$ cat config.mk
export PLATFORM = asap7
export DESIGN_NAME = multicycle_control_unit
export DESIGN_NICKNAME = d
export VERILOG_FILES = /design/src/rtl/cu_pkg.sv /design/src/rtl/cu_op_decode.sv /design/src/rtl/multicycle_control_unit.sv
export SDC_FILE = /design/constraint.sdc
export NUM_CORES = 1
export LEC_CHECK = 0
export ABC_AREA = 1
export BUFFER_PORTS_ARGS = -buffer_cell BUFx2_ASAP7_75t_R
export CAP_MARGIN = 25
export CORE_AREA = 1.5 1.5 5.6 5.8
export CORNER = WC
export CTS_BUF_LIST = BUFx8_ASAP7_75t_R
export DETAILED_ROUTE_END_ITERATION = 10
export DIE_AREA = 0 0 7.1 7.3
export GPL_ROUTABILITY_DRIVEN = 0
export PLACE_DENSITY = 0.73
export SLEW_MARGIN = 5
export SYNTH_ARGS = -nofsm -noshare
export SYNTH_HDL_FRONTEND = slang
export SYNTH_SLANG_ARGS = --single-unit
$ cat constraint.sdc
# times in ps, capacitances in fF
create_clock -name clk -period 338 [get_ports clk]
set_clock_uncertainty 15 [all_clocks]
set_input_delay 67.6 -clock clk [delete_from_list [all_inputs] [get_ports clk]]
set_output_delay 67.6 -clock clk [all_outputs]
set_load 2 [all_outputs]
$ cat src/rtl/cu_pkg.sv
// cu_pkg: shared state encoding, opcode and ALU control constants for the multicycle control unit
package cu_pkg;
  typedef enum logic [2:0] {S_IDLE, S_FETCH, S_DECODE, S_EXEC, S_MEM, S_WB, S_HALT} state_t;
  localparam logic [2:0] OP_ADD   = 3'd0;
  localparam logic [2:0] OP_SUB   = 3'd1;
  localparam logic [2:0] OP_AND   = 3'd2;
  localparam logic [2:0] OP_OR    = 3'd3;
  localparam logic [2:0] OP_LOAD  = 3'd4;
  localparam logic [2:0] OP_STORE = 3'd5;
  localparam logic [2:0] OP_JUMP  = 3'd6;
  localparam logic [2:0] OP_BEQ   = 3'd7;
  localparam logic [1:0] ALU_ADD  = 2'd0;
  localparam logic [1:0] ALU_SUB  = 2'd1;
  localparam logic [1:0] ALU_AND  = 2'd2;
  localparam logic [1:0] ALU_OR   = 2'd3;
endpackage

$ cat src/rtl/cu_op_decode.sv
// cu_op_decode: classifies the latched opcode and selects the ALU operation for EXEC
module cu_op_decode
  import cu_pkg::*;
#(
  parameter int OP_W  = 3,
  parameter int ALU_W = 2
) (
  input  logic [OP_W-1:0]  op_i,
  output logic             is_alu_o,
  output logic             is_load_o,
  output logic             is_store_o,
  output logic             is_jump_o,
  output logic             is_beq_o,
  output logic             is_illegal_o,
  output logic [ALU_W-1:0] alu_sel_o
);
  logic [2:0] code;
  assign code         = op_i[2:0];
  assign is_illegal_o = |(op_i >> 3);
  assign is_alu_o     = !is_illegal_o && !code[2];
  assign is_load_o    = !is_illegal_o && code == OP_LOAD;
  assign is_store_o   = !is_illegal_o && code == OP_STORE;
  assign is_jump_o    = !is_illegal_o && code == OP_JUMP;
  assign is_beq_o     = !is_illegal_o && code == OP_BEQ;
  // Memory ops use the adder for address generation; BEQ compares by subtraction
  assign alu_sel_o    = is_alu_o ? ALU_W'(code[1:0]) : is_beq_o ? ALU_W'(ALU_SUB) : ALU_W'(ALU_ADD);
endmodule

$ cat src/rtl/multicycle_control_unit.sv
// multicycle_control_unit: FETCH/DECODE/EXEC/MEM/WB sequencer with memory-ready handshake
module multicycle_control_unit
  import cu_pkg::*;
#(
  parameter int OP_W  = 3,
  parameter int ALU_W = 2
) (
  input  logic             clk,
  input  logic             rst_n,
  input  logic             run,
  input  logic [OP_W-1:0]  op,
  input  logic             zero,
  input  logic             mem_ready,
  output logic             ir_write,
  output logic             pc_write,
  output logic             pc_src,
  output logic [ALU_W-1:0] alu_control,
  output logic             reg_write,
  output logic             mem_read,
  output logic             mem_write,
  output logic             branch_taken,
  output logic             busy,
  output logic             illegal
);
  state_t            state_q;
  logic [OP_W-1:0]   op_q;
  logic              illegal_q;
  logic              is_alu, is_load, is_store, is_jump, is_beq, is_illegal;
  logic [ALU_W-1:0]  alu_sel;
  logic              redirect;
  state_t            end_s;
  cu_op_decode #(.OP_W(OP_W), .ALU_W(ALU_W)) u_dec (
    .op_i        (op_q),
    .is_alu_o    (is_alu),
    .is_load_o   (is_load),
    .is_store_o  (is_store),
    .is_jump_o   (is_jump),
    .is_beq_o    (is_beq),
    .is_illegal_o(is_illegal),
    .alu_sel_o   (alu_sel)
  );
  assign end_s = run ? S_FETCH : S_IDLE;
  always_ff @(posedge clk) begin
    if (!rst_n) begin
      state_q   <= S_IDLE;
      op_q      <= '0;
      illegal_q <= 1'b0;
    end else begin
      case (state_q)
        S_IDLE:   state_q <= run ? S_FETCH : S_IDLE;
        S_FETCH:
          if (mem_ready) begin
            op_q    <= op;
            state_q <= S_DECODE;
          end
        S_DECODE:
          if (is_illegal) begin
            illegal_q <= 1'b1;
            state_q   <= S_HALT;
          end else state_q <= S_EXEC;
        S_EXEC:   state_q <= is_alu ? S_WB : (is_load || is_store) ? S_MEM : end_s;
        S_MEM:    if (mem_ready) state_q <= is_load ? S_WB : end_s;
        S_WB:     state_q <= end_s;
        S_HALT:   state_q <= S_HALT;
        default:  state_q <= S_IDLE;
      endcase
    end
  end
  always_comb begin
    redirect     = state_q == S_EXEC && (is_jump || (is_beq && zero));
    ir_write     = state_q == S_FETCH && mem_ready;
    pc_write     = ir_write || redirect;
    pc_src       = redirect;
    branch_taken = redirect;
    alu_control  = state_q == S_EXEC ? alu_sel : '0;
    reg_write    = state_q == S_WB;
    mem_read     = state_q == S_FETCH || (state_q == S_MEM && is_load);
    mem_write    = state_q == S_MEM && is_store;
    busy         = state_q != S_IDLE && state_q != S_HALT;
    illegal      = illegal_q;
  end
endmodule
# Word-level counts from Yosys, hierarchy flattened
# Index checks and enable logic that the tools add are counted.
# Widths: inputs -> output; s select.
# word_totals
register_bits,6
out_inout_bits,11
in_bits,8
# op_classes
n_reduce_logical,15
n_mux,10
n_eq_ne,13
# op_table
op,n
$eq 3x3->1 const B,7
$pmux 3 s6,1
$mux 3,5
$eq 3x2->1 const B,2
$logic_and 1x1->1,6
$logic_or 1x1->1,4
$mux 2,2
$ne 2x2->1 const B,2
$reduce_and 2->1,2
$eq 3x1->1 const B,1
$logic_not 3->1,1
$ne 3x3->1 const B,1
$reduce_bool 3->1,1
$mux 1,2
$reduce_or 2->1,1

# Depth between registers and ports, before layout
# Gate-level depths: netlist of the first run.
# depth
ltp_word,5
depth_mapped,7
ltp_nobuf,6

# Hierarchy
# Synthesis of the first run repeated with hierarchy kept, for this count alone.
# hier_totals
cells_unflattened,76
area_unflattened_um2,8.602
# modules_own_cells
mod,cells_per_inst,seq_area_each_um2,area_per_inst_um2,instances
multicycle_control_unit,64,2.041,7.436,1
cu_op_decode,12,0.000,1.166,1

# Least setup slack after synthesis of the first run
# Ideal clock, no wire load.
# synth_timing
path_type,reg-to-output
from,register state_q[0]
to,output port pc_write
path_stages_with_launch,6
t_arrival_ps,272.8
required_ps,255.4
slack_ps,-17.4
cell_sequence,DFFHQNx1 INVx4 AND3x4 NAND2x2 INVx5 AO21x2
# synth_via
elab_chain_len,3
word_cells_on_any_way,5
# synth_lines
item,line,rtl
from (decl),multicycle_control_unit.sv:25,state_t state_q;
from (signal assigned),multicycle_control_unit.sv:50,S_IDLE: state_q <= run ? S_FETCH : S_IDLE;
from (signal assigned),multicycle_control_unit.sv:61,S_EXEC: state_q <= is_alu ? S_WB : (is_load || is_store) ? S_MEM : end_s;
from (signal assigned),multicycle_control_unit.sv:62,S_MEM: if (mem_ready) state_q <= is_load ? S_WB : end_s;
$eq 3x1->1,multicycle_control_unit.sv:71,ir_write = state_q == S_FETCH && mem_ready;
$logic_and 1x1->1,multicycle_control_unit.sv:71,
via ir_write,multicycle_control_unit.sv:14,"output logic ir_write,"
$logic_or 1x1->1,multicycle_control_unit.sv:72,pc_write = ir_write || redirect;
to (decl),multicycle_control_unit.sv:15,"output logic pc_write,"
# The timed path passes the listed nets, and every way through them passes these cells.

# Final worst setup path of the first run
# layout_timing
from,register state_q[2]
to,output port alu_control[0]
# layout_via
elab_chain_len,2
# layout_lines
item,line,rtl
$eq 3x2->1,multicycle_control_unit.sv:75,alu_control = state_q == S_EXEC ? alu_sel : '0;
$mux 2,multicycle_control_unit.sv:75,
to (decl),multicycle_control_unit.sv:17,"output logic [ALU_W-1:0] alu_control,"
# No other way between the ends.

==> results.json, run 1 <==
{
  "m4_length_um": 12,
  "routed_via_density": 4.992,
  "grt_util_all_layers_pct": 4.415,
  "dr.pass1.iters": 3,
  "die-area_um2": 51.83,
  "synth_cell_types": 20,
  "r2r_slack_ps": 16,
  "clk_latency_ps": 58,
  "end_kind": "output port",
  "cts_buffers": 3,
  "start_kind": "flop",
  "status": "finished with violations",
  "critPathTopFamily": "flip-flops",
  "drv_cap": 0,
  "drive_gt1_share_pct": 56.86,
  "crit_chain": "BUFx3, AND3x4, OA211x2, BUFx6f",
  "syn_area_per_cell_um2": 0.1089,
  "worst_pin_slew_ps": 87.58,
  "post-route-min-period_ps": 401.2,
  "crit-reg2reg-capture": "state_q[0]",
  "fin_setup_tns_ps": -470.7,
  "drt_iter0_drc": 7,
  "power_density_nw_per_um2": 8315,
  "diodes": 0,
  "finalMaxSlewViolations": 0,
  "clock-sinks": 6,
  "ys_seq_area_share_pct": 25.10,
  "n_fill_cell": 78,
  "dr_total_vias": 659,
  "power_leakage_uw": 0.1977,
  "cts_root_buffer": "BUFx8",
  "routed_wl_um": 169,
  "hold_class": "primary input to flop",
  "yosys_warnings": 1,
  "row_count": 15,
  "m2Wirelength_um": 60,
  "remaining_drc_errors": 0,
  "worst-r2r-cell-count": 6,
  "grt_pass1_vias": 704,
  "min_to": "op_q[1]",
  "syn-num-nets": 72,
  "hold_viol": 0,
  "coreArea_um2": 16.40,
  "synth-seq-cells": 6,
  "cp_max_fo": 5,
  "start_util_pct": 42.49,
  "io_buffer_count": 17,
  "cts_tree": "done",
  "ctsHoldBuffers": 0,
  "drtAntennaViolNets": 0,
  "critPathMaxStageDelay_ps": 89,
  "period_share_pct": 118.7,
  "cts_htree_levels": 1,
  "final_util_pct": 72.36,
  "slew_headroom_pct": 72.63,
  "max-vdd-ir-drop_mv": 1.865,
  "instances_no_fill": 132,
  "grt_max_degree": 7,
  "grt_overflow": 0,
  "final_area_um2": 11.87,
  "postPlaceCellArea_um2": 9.754,
  "rsz0062_at_grt": "true",
  "min_from": "op[1]",
  "holdPathStages": 3,
  "fmax_mhz": 2492,
  "critPathKind": "flop to output port",
  "areaGrowthSynthToFinish_pct": 70.30,
  "dp.cells": 120,
  "m3_length_um": 81,
  "die_h_um": 7.300,
  "rr_startpoint": "state_q[1]",
  "nets": 112,
  "violations": "setup timing",
  "dieWidth_um": 7.100,
  "netlist_area_um2": 6.969,
  "required_ps": 255,
  "dp_hpwl_um": 130,
  "finalSetupViolations": 10,
  "cts.reportedPaths.clkPinSlew_ps": 14,
  "hold_slack_ps": 28.67,
  "critPathArrivalTime_ps": 319,
  "cp.buffers_inverters": 2,
  "cp_slowest_cell": "DFFHQNx1",
  "layout_setup_ws_ps": -63.24,
  "wl_per_cell_um": 1.280,
  "grt_pass1_wl_um": 287,
  "io_pins": 19,
  "cts_buffer_depth": 2,
  "syn_inst": 64
}
==> metrics by stage <==
stage | total power [uW] | setup slack, ps
floorplan | 46.68 | -17.35
global placement | 58.02 | -3.969
detailed placement | 58.44 | -8.853
CTS | 96.84 | -62.66
global route | 101.9 | -71.48
finish | 98.68 | -63.24
==> worst register-to-register path, stage by stage (launching register included) <==
cell and delay (ps):
DFFHQNx1 97, AND3x4 58, BUFx3 29, BUFx2 34
OAI21x1 27, OAI21x1 23, AOI21x1 19
==> flip-flops by register name, indices dropped and copies added, names as in the netlist <==
name	count
op_q	3
state_q	3
==> routing by layer <==
metal / track usage [%] / vias to the layer above / part of all wire [%]
M1: - / 279 / -
M2: 7.773 / 338 / 36
M3: 8.827 / 26 / 48
M4: 1.703 / 16 / 7.1
M5: 3.393 / 0 / 8.9
M6: 0 / 0 / 0
M7: 0 / - / 0
==> power by group <==
group / total [uW] / internal [uW] / switching [uW]
registers: 24.1 / 21.0 / 3.09
clock network: 30.0 / 23.4 / 6.55
logic: 44.6 / 24.4 / 20.1
==> kinds of logic (layout without fill, tap and decap cells) <==
family                 after synthesis  after routing  synth area share (%)
AO/OA/AOI/OAI                       18             18                 28.66
buffers and inverters               17             55                 14.23
flip-flops                           6              6                 25.10
other                                1              1                0.6276
AND/OR/NAND/NOR                     22             22                 31.38
==> cells in the final DEF, fill, tap and decap left out <==
cell	instances
AO21x1	2
TIELOx1	1
NOR2x2	1
AND4x1	1
AND3x1	5
AO21x2	1
INVx2	1
AND2x2	1
OA211x2	2
OAI21x1	6
BUFx8	3
BUFx3	14
NAND2x2	3
NOR3x1	1
INVx4	1
NAND2x1	5
BUFx6f	6
BUFx2	20
OA21x2	2
INVx5	1
AOI21x1	5
DFFHQNx1	6
NOR2x1	3
AND3x4	2
INVx1	9
==> timing repair <==
| action | in CTS | in global routing |
|---|---|---|
| setup buffers | 8 | 2 |
| pin swaps | 5 | 4 |
| setup endpoints to repair | 12 | 15 |
| gates resized for setup | 19 | 10 |
==> cells in the mapped netlist (all sizes together) <==
master,instances,area share [%]
AND2,1,1.3
AND3,7,10
AND4,1,1.5
AO21,3,4.0
AOI21,5,8.4
BUF,5,5.2
DFFHQN,6,25
INV,12,9.0
NAND2,8,11
NOR2,4,5.0
NOR3,1,2.3
OA21,2,2.9
OA211,2,3.3
OAI21,6,10
TIELO,1,0.63
==> layout make-up <==
cell class                      instances  area, um2  share of cell area [%]
Multi-Input combinational cell         40      4.476                   37.72
Tie cell                                1    0.04374                  0.3686
Sequential cell                         6      1.750                   14.74
Inverter                               12     0.6415                   5.405
Clock buffer                            3     0.5249                   4.423
Timing Repair Buffer                   40      3.558                   29.98
Tap cell                               30     0.8748                   7.371
==> worst max path at each step <==
stage                     from             end  cells after the start
floorplan           state_q[0]        pc_write                      5
global placement    state_q[0]      state_q[2]                      7
CTS                 state_q[2]  alu_control[0]                      4
global route        state_q[2]  alu_control[0]                      4
detailed placement  state_q[0]      state_q[0]                      7
finish              state_q[2]  alu_control[0]                      4
(Power assumes the default switching activity.)
==> inputs of run 2 (changes only) <==
--- a/config.mk
+++ b/config.mk
@@ -14,7 +14,8 @@
 export DETAILED_ROUTE_END_ITERATION = 10
 export DIE_AREA = 0 0 7.1 7.3
 export GPL_ROUTABILITY_DRIVEN = 0
-export PLACE_DENSITY = 0.73
+export MAX_ROUTING_LAYER = M5
+export PLACE_DENSITY_LB_ADDON = 0.3
 export SLEW_MARGIN = 5
 export SYNTH_ARGS = -nofsm -noshare
 export SYNTH_HDL_FRONTEND = slang
==> constraint.sdc (replaced) <==
# times in ps, capacitances in fF
create_clock -name clk -period 360 [get_ports clk]
set_clock_uncertainty 15 [all_clocks]
set_input_delay 72 -clock clk [delete_from_list [all_inputs] [get_ports clk]]
set_output_delay 72 -clock clk [all_outputs]
set_load 2 [all_outputs]
==> results.json, run 2 (synthesis results as in run 1) <==
{
  "end_kind": "output port",
  "cts_buffer_depth": 2,
  "cts_buffers": 3,
  "max-vdd-ir-drop_mv": 1.610,
  "period_share_pct": 110.3,
  "die_h_um": 7.300,
  "finalSetupViolations": 10,
  "layout_setup_ws_ps": -37.07,
  "ctsHoldBuffers": 0,
  "status": "finished with violations",
  "wl_per_cell_um": 1.242,
  "dieWidth_um": 7.100,
  "m3_length_um": 80,
  "dr.pass1.iters": 2,
  "crit-reg2reg-capture": "state_q[2]",
  "switching_share_pct": 29.99,
  "dr_total_vias": 666,
  "power_leakage_uw": 0.1907,
  "crit_chain": "INVx4, AND3x4, NAND2x2, INVx5, AO21x2, BUFx6f",
  "m4_length_um": 10,
  "drt_iter0_drc": 6,
  "grt_max_degree": 7,
  "areaGrowthSynthToFinish_pct": 68.21,
  "clock-sinks": 6,
  "critPathTopFamily": "flip-flops",
  "slew_headroom_pct": 76.13,
  "diodes": 0,
  "critPathLaunch": "state_q[0]",
  "final_cell_mix": "BUFx2, BUFx3, INVx1, BUFx6f",
  "violations": "setup timing",
  "post-route-min-period_ps": 397.1,
  "drtAntennaViolNets": 0,
  "critPathArrivalTime_ps": 310,
  "hold_class": "primary input to flop",
  "start_util_pct": 42.49,
  "cp_slowest_cell": "DFFHQNx1",
  "rsz0062_at_grt": "true",
  "switchingPower_uw": 27.05,
  "multi_input_area_um2": 4.316,
  "drive_gt1_share_pct": 56.86,
  "fmax_mhz": 2518,
  "dp_hpwl_um": 125.3,
  "start_kind": "flop",
  "io_buffer_count": 17,
  "worst_pin_slew_ps": 76.38,
  "die-area_um2": 51.83,
  "coreArea_um2": 16.40,
  "routed_via_density": 5.045,
  "grt_util_all_layers_pct": 5.750,
  "p_int_uw": 62.95,
  "m2Wirelength_um": 62,
  "cts_tree": "done",
  "critPathKind": "flop to output port",
  "cts_htree_levels": 1,
  "hold_viol": 0,
  "clk_latency_ps": 58,
  "required_ps": 273,
  "cp_max_fo": 3,
  "grt_overflow": 0,
  "crit_end": "pc_write",
  "cts_root_buffer": "BUFx8",
  "final_util_pct": 71.47,
  "nets": 112,
  "critPathMaxStageDelay_ps": 92,
  "drv_cap": 0,
  "seq_area_um2": 1.750,
  "dpl_worst_slack_ps": 6.453,
  "biggestRegsByFlops": "op_q (3), state_q (3)",
  "cts.reportedPaths.clkPinSlew_ps": 14,
  "final_common_cell": "BUFx2",
  "worst-r2r-cell-count": 9,
  "power_density_nw_per_um2": 7694,
  "grt_pass1_wl_um": 280,
  "r2r_slack_ps": 14,
  "remaining_drc_errors": 0,
  "cp.depth": 6,
  "fin_setup_tns_ps": -274.0,
  "finalMaxSlewViolations": 0,
  "rr_startpoint": "state_q[2]",
  "clockPowerShare_pct": 31.1,
  "p_seq_share_pct": 24.7,
  "io_pins": 19,
  "p_comb_share_pct": 44.1,
  "cp.buffers_inverters": 3,
  "routed_wl_um": 164,
  "grt_pass1_vias": 709,
  "row_count": 15,
  "n_fill_cell": 101
}
[run 2: metal layers]
layer / global-route usage, % / part of all wire (%) / vias up
M1: - / - / 279
M2: 7.773 / 38 / 336
M3: 9.458 / 49 / 36
M4: 1.541 / 6.1 / 15
M5: 2.714 / 6.1 / 0
M6: - / 0 / 0
M7: - / 0 / -
[run 2: through the flow]
stage / std cells / total power (uW) / instance area [um2] / hold slack [ps]
after global placement: 114 / 51.50 / 9.302 / 69.98
final: 132 / 90.20 / 11.72 / 32.86
after floorplan: 64 / 43.77 / 6.969 / 65.60
after detailed placement: 114 / 51.78 / 9.302 / 71.01
after global routing: 132 / 93.57 / 11.72 / 34.65
after CTS: 132 / 89.56 / 11.55 / 32.60
[run 2: power groups by stage]
stage / clock network (uW) / logic (uW) / registers (uW)
CTS: 28.4 / 38.7 / 22.4
finish: 28.1 / 39.8 / 22.3
floorplan: 0 / 20.7 / 23.0
detailed placement: 0 / 28.7 / 23.1
global route: 29.4 / 41.6 / 22.6
global placement: 0 / 28.5 / 23.0
[run 2: cell type report]
cell class | instances | area share, %
clock buffers | 3 | 4.478
inverters | 12 | 5.597
multi-input cells | 40 | 36.82
flip-flops and latches | 6 | 14.93
well taps | 30 | 7.463
tie cells | 1 | 0.3731
repair buffers | 40 | 30.35
[run 2: worst min path at each step]
| stage | end | slack (ps) | from | cells after the start |
|---|---|---|---|---|
| floorplan | op_q[0] | 66 | op_q[0] | 1 |
| global placement | op_q[0] | 70 | op_q[0] | 1 |
| detailed placement | op_q[0] | 71 | op_q[0] | 1 |
| CTS | op_q[1] | 33 | op[1] | 3 |
| global route | op_q[0] | 35 | op[0] | 3 |
| finish | op_q[0] | 33 | op[0] | 3 |
[run 2: repair_timing]
item	in CTS	in global routing
setup endpoints to repair	10	11
resized for setup	23	7
setup buffers	15	4
pin swaps	5	4
cloned	0	0
[run 2: worst register-to-register path, stage by stage (launching register included)]
cell and delay, ps:
DFFHQNx1 83, BUFx3 41, INVx2 16, AND3x1 37, INVx1 17, BUFx3 29
BUFx6f 24, BUFx6f 23, AND3x1 26, AOI21x1 17
==> inputs of run 3 (changes only) <==
--- a/config.mk
+++ b/config.mk
@@ -8,15 +8,17 @@
 export ABC_AREA = 1
 export BUFFER_PORTS_ARGS = -buffer_cell BUFx2_ASAP7_75t_R
 export CAP_MARGIN = 25
-export CORE_AREA = 1.5 1.5 5.6 5.8
+export CORE_MARGIN = 1.5
+export CORE_UTILIZATION = 48
 export CORNER = WC
 export CTS_BUF_LIST = BUFx8_ASAP7_75t_R
 export DETAILED_ROUTE_END_ITERATION = 10
-export DIE_AREA = 0 0 7.1 7.3
 export GPL_ROUTABILITY_DRIVEN = 0
 export MAX_ROUTING_LAYER = M5
 export PLACE_DENSITY_LB_ADDON = 0.3
 export SLEW_MARGIN = 5
 export SYNTH_ARGS = -nofsm -noshare
 export SYNTH_HDL_FRONTEND = slang
+export SYNTH_HIERARCHICAL = 1
+export SYNTH_MINIMUM_KEEP_SIZE = 0
 export SYNTH_SLANG_ARGS = --single-unit
==> results.json, run 3 <==
{
  "hold_class": "primary input to flop",
  "fmax_mhz": 2417,
  "syn_area_per_cell_um2": 0.1132,
  "synth_ff_type": "DFFHQNx1",
  "slew_headroom_pct": 75.44,
  "coreArea_um2": 17.06,
  "drv_cap": 0,
  "period_share_pct": 114.9,
  "yosys_warnings": 33,
  "power_leakage_uw": 0.2554,
  "hold_viol": 0,
  "synthTopCellsByCount": "INVx1, OA21x2, NOR2x1, DFFHQNx1",
  "layout_setup_ws_ps": -53.73,
  "finalMaxSlewViolations": 0,
  "dr_total_vias": 779,
  "start_kind": "flop",
  "seq_area_um2": 2.041,
  "nets": 130,
  "synth_largest_area_cell": "DFFHQNx1",
  "worst_pin_slew_ps": 78.58,
  "grt_pass1_wl_um": 322,
  "post-route-min-period_ps": 413.7,
  "grt_overflow": 0,
  "switching_share_pct": 29.35,
  "remaining_drc_errors": 0,
  "power_density_nw_per_um2": 5841,
  "dr.pass1.iters": 4,
  "routed_via_density": 5.159,
  "cts_buffers": 3,
  "synth_cell_types": 23,
  "p_comb_share_pct": 38.6,
  "cts.reportedPaths.clkPinSlew_ps": 15,
  "die-area_um2": 52.32,
  "dpl_worst_slack_ps": 2.510,
  "fin_setup_tns_ps": -418.7,
  "clock-sinks": 7,
  "ys_seq_area_share_pct": 23.73,
  "switchingPower_uw": 24.72,
  "synth_area_leaders": "DFFHQNx1, OA21x2, NOR2x1, NOR3x1, AOI21x1",
  "dieWidth_um": 7.233,
  "grt_util_all_layers_pct": 6.560,
  "dp.cells": 134,
  "cts_htree_levels": 1,
  "syn_inst": 76,
  "io_pins": 19,
  "die_h_um": 7.233,
  "critPathArrivalTime_ps": 327,
  "diodes": 0,
  "critPathKind": "flop to output port",
  "violations": "setup timing",
  "routed_wl_um": 228,
  "p_int_uw": 59.24,
  "max-vdd-ir-drop_mv": 2.058,
  "clockPowerShare_pct": 34.9,
  "wl_per_cell_um": 1.510,
  "postPlaceCellArea_um2": 11.36,
  "drive_gt1_share_pct": 67.77,
  "synth-seq-cells": 7,
  "r2r_slack_ps": 4,
  "final_cell_mix": "BUFx2, OA21x2, BUFx6f, INVx2",
  "rsz0062_at_grt": "true",
  "status": "finished with violations",
  "cts_root_buffer": "BUFx8",
  "cts_tree": "done",
  "clk_latency_ps": 58,
  "finalSetupViolations": 10,
  "synth.top_cell.area_share_pct": 23.73,
  "final_common_cell": "BUFx2",
  "ys_async_sr_fraction_pct": 0,
  "end_kind": "output port",
  "final_area_um2": 14.42,
  "drt_iter0_drc": 4,
  "netlist_area_um2": 8.602,
  "p_seq_share_pct": 26.5,
  "io_buffer_count": 18,
  "dp_hpwl_um": 153.9,
  "instances_no_fill": 151,
  "drtAntennaViolNets": 0,
  "required_ps": 273,
  "start_util_pct": 50.42,
  "syn-num-nets": 84,
  "grt_max_degree": 7,
  "cp_max_fo": 4,
  "areaGrowthSynthToFinish_pct": 67.63,
  "grt_pass1_vias": 786,
  "n_fill_cell": 73,
  "multi_input_area_um2": 5.890,
  "cts_buffer_depth": 2,
  "row_count": 15
}
run 3: changes by cell type after synthesis, moves of 2 or more:
cell	before	now
AND2x2	1	4
NOR3x1	1	3
AND3x1	6	4
INVx2	0	3
BUFx2	5	2
OA21x2	2	10
OAI21x1	6	2
NAND2x1	7	4
NOR2x1	4	9
run 3: logic make-up (layout without fill, tap and decap cells):
kind of cell	Yosys count	in the layout	share of synthesized area (%)
compound gates	20	20	25.42
buf+inv	19	64	15.93
flops	7	7	23.73
other cells	1	1	0.5085
simple gates	29	29	34.41
run 3: critical path, stage by stage (launching register included):
cell      delay [ps]
DFFHQNx1         102
BUFx3             47
AND3x4            45
NAND2x1           25
INVx2             15
BUFx2             34
run 3: area by class of cell:
type	count	share of cell area (%)
multi-input cells	49	40.85
well taps	30	6.067
repair buffers	45	28.51
clock buffers	3	3.640
clock inverters	1	0.3033
inverters	15	6.168
tie cells	1	0.3033
flip-flops and latches	7	14.16
run 3: power groups by stage:
| stage | Clock [uW] | Combinational (uW) | Sequential, uW |
|---|---|---|---|
| floorplan | 0 | 16.9 | 22.7 |
| CTS | 29.5 | 26.2 | 22.3 |
| finish | 29.4 | 32.5 | 22.3 |
| detailed placement | 0 | 24.0 | 22.8 |
| global placement | 0 | 23.7 | 22.7 |
| global route | 30.1 | 33.8 | 22.4 |
run 3: worst paths after layout:
kind | startpoint | endpoint | cells after the start
worst min register to register | illegal | illegal | 2
worst max-delay path | state_q[1] | ir_write | 5
worst max register to register | state_q[0] | state_q[0] | 8
worst min-delay path | rst_n | state_q[1] | 2
run 3: routing by layer:
metal,GRT usage [%],share of wire [%],wire (um),vias to the layer above
M1,-,-,-,328
M2,7.609,31,71,416
M3,12.72,60,136,27
M4,2.028,6.1,14,8
M5,1.733,2.6,6,0
M6,-,0,0,0
M7,-,0,0,-
run 3: repair_timing:
action | 4_1_cts | 5_1_grt
setup buffers | 5 | 8
hold buffers | 0 | 0
pin swaps | 7 | 7
gates cloned | 0 | 0
gates resized for setup | 18 | 20
endpoints found under the setup margin | 10 | 11
run 3: through the flow:
step           power [uW]  util, %  hold WS (ps)
2_1_floorplan       39.62        -         61.97
3_3_place_gp        46.46    66.58         85.21
3_5_place_dp        46.71    66.58         85.38
4_1_cts             78.04    75.73         41.78
5_1_grt             86.26    84.53         43.93
6_report            84.22    84.53         41.99
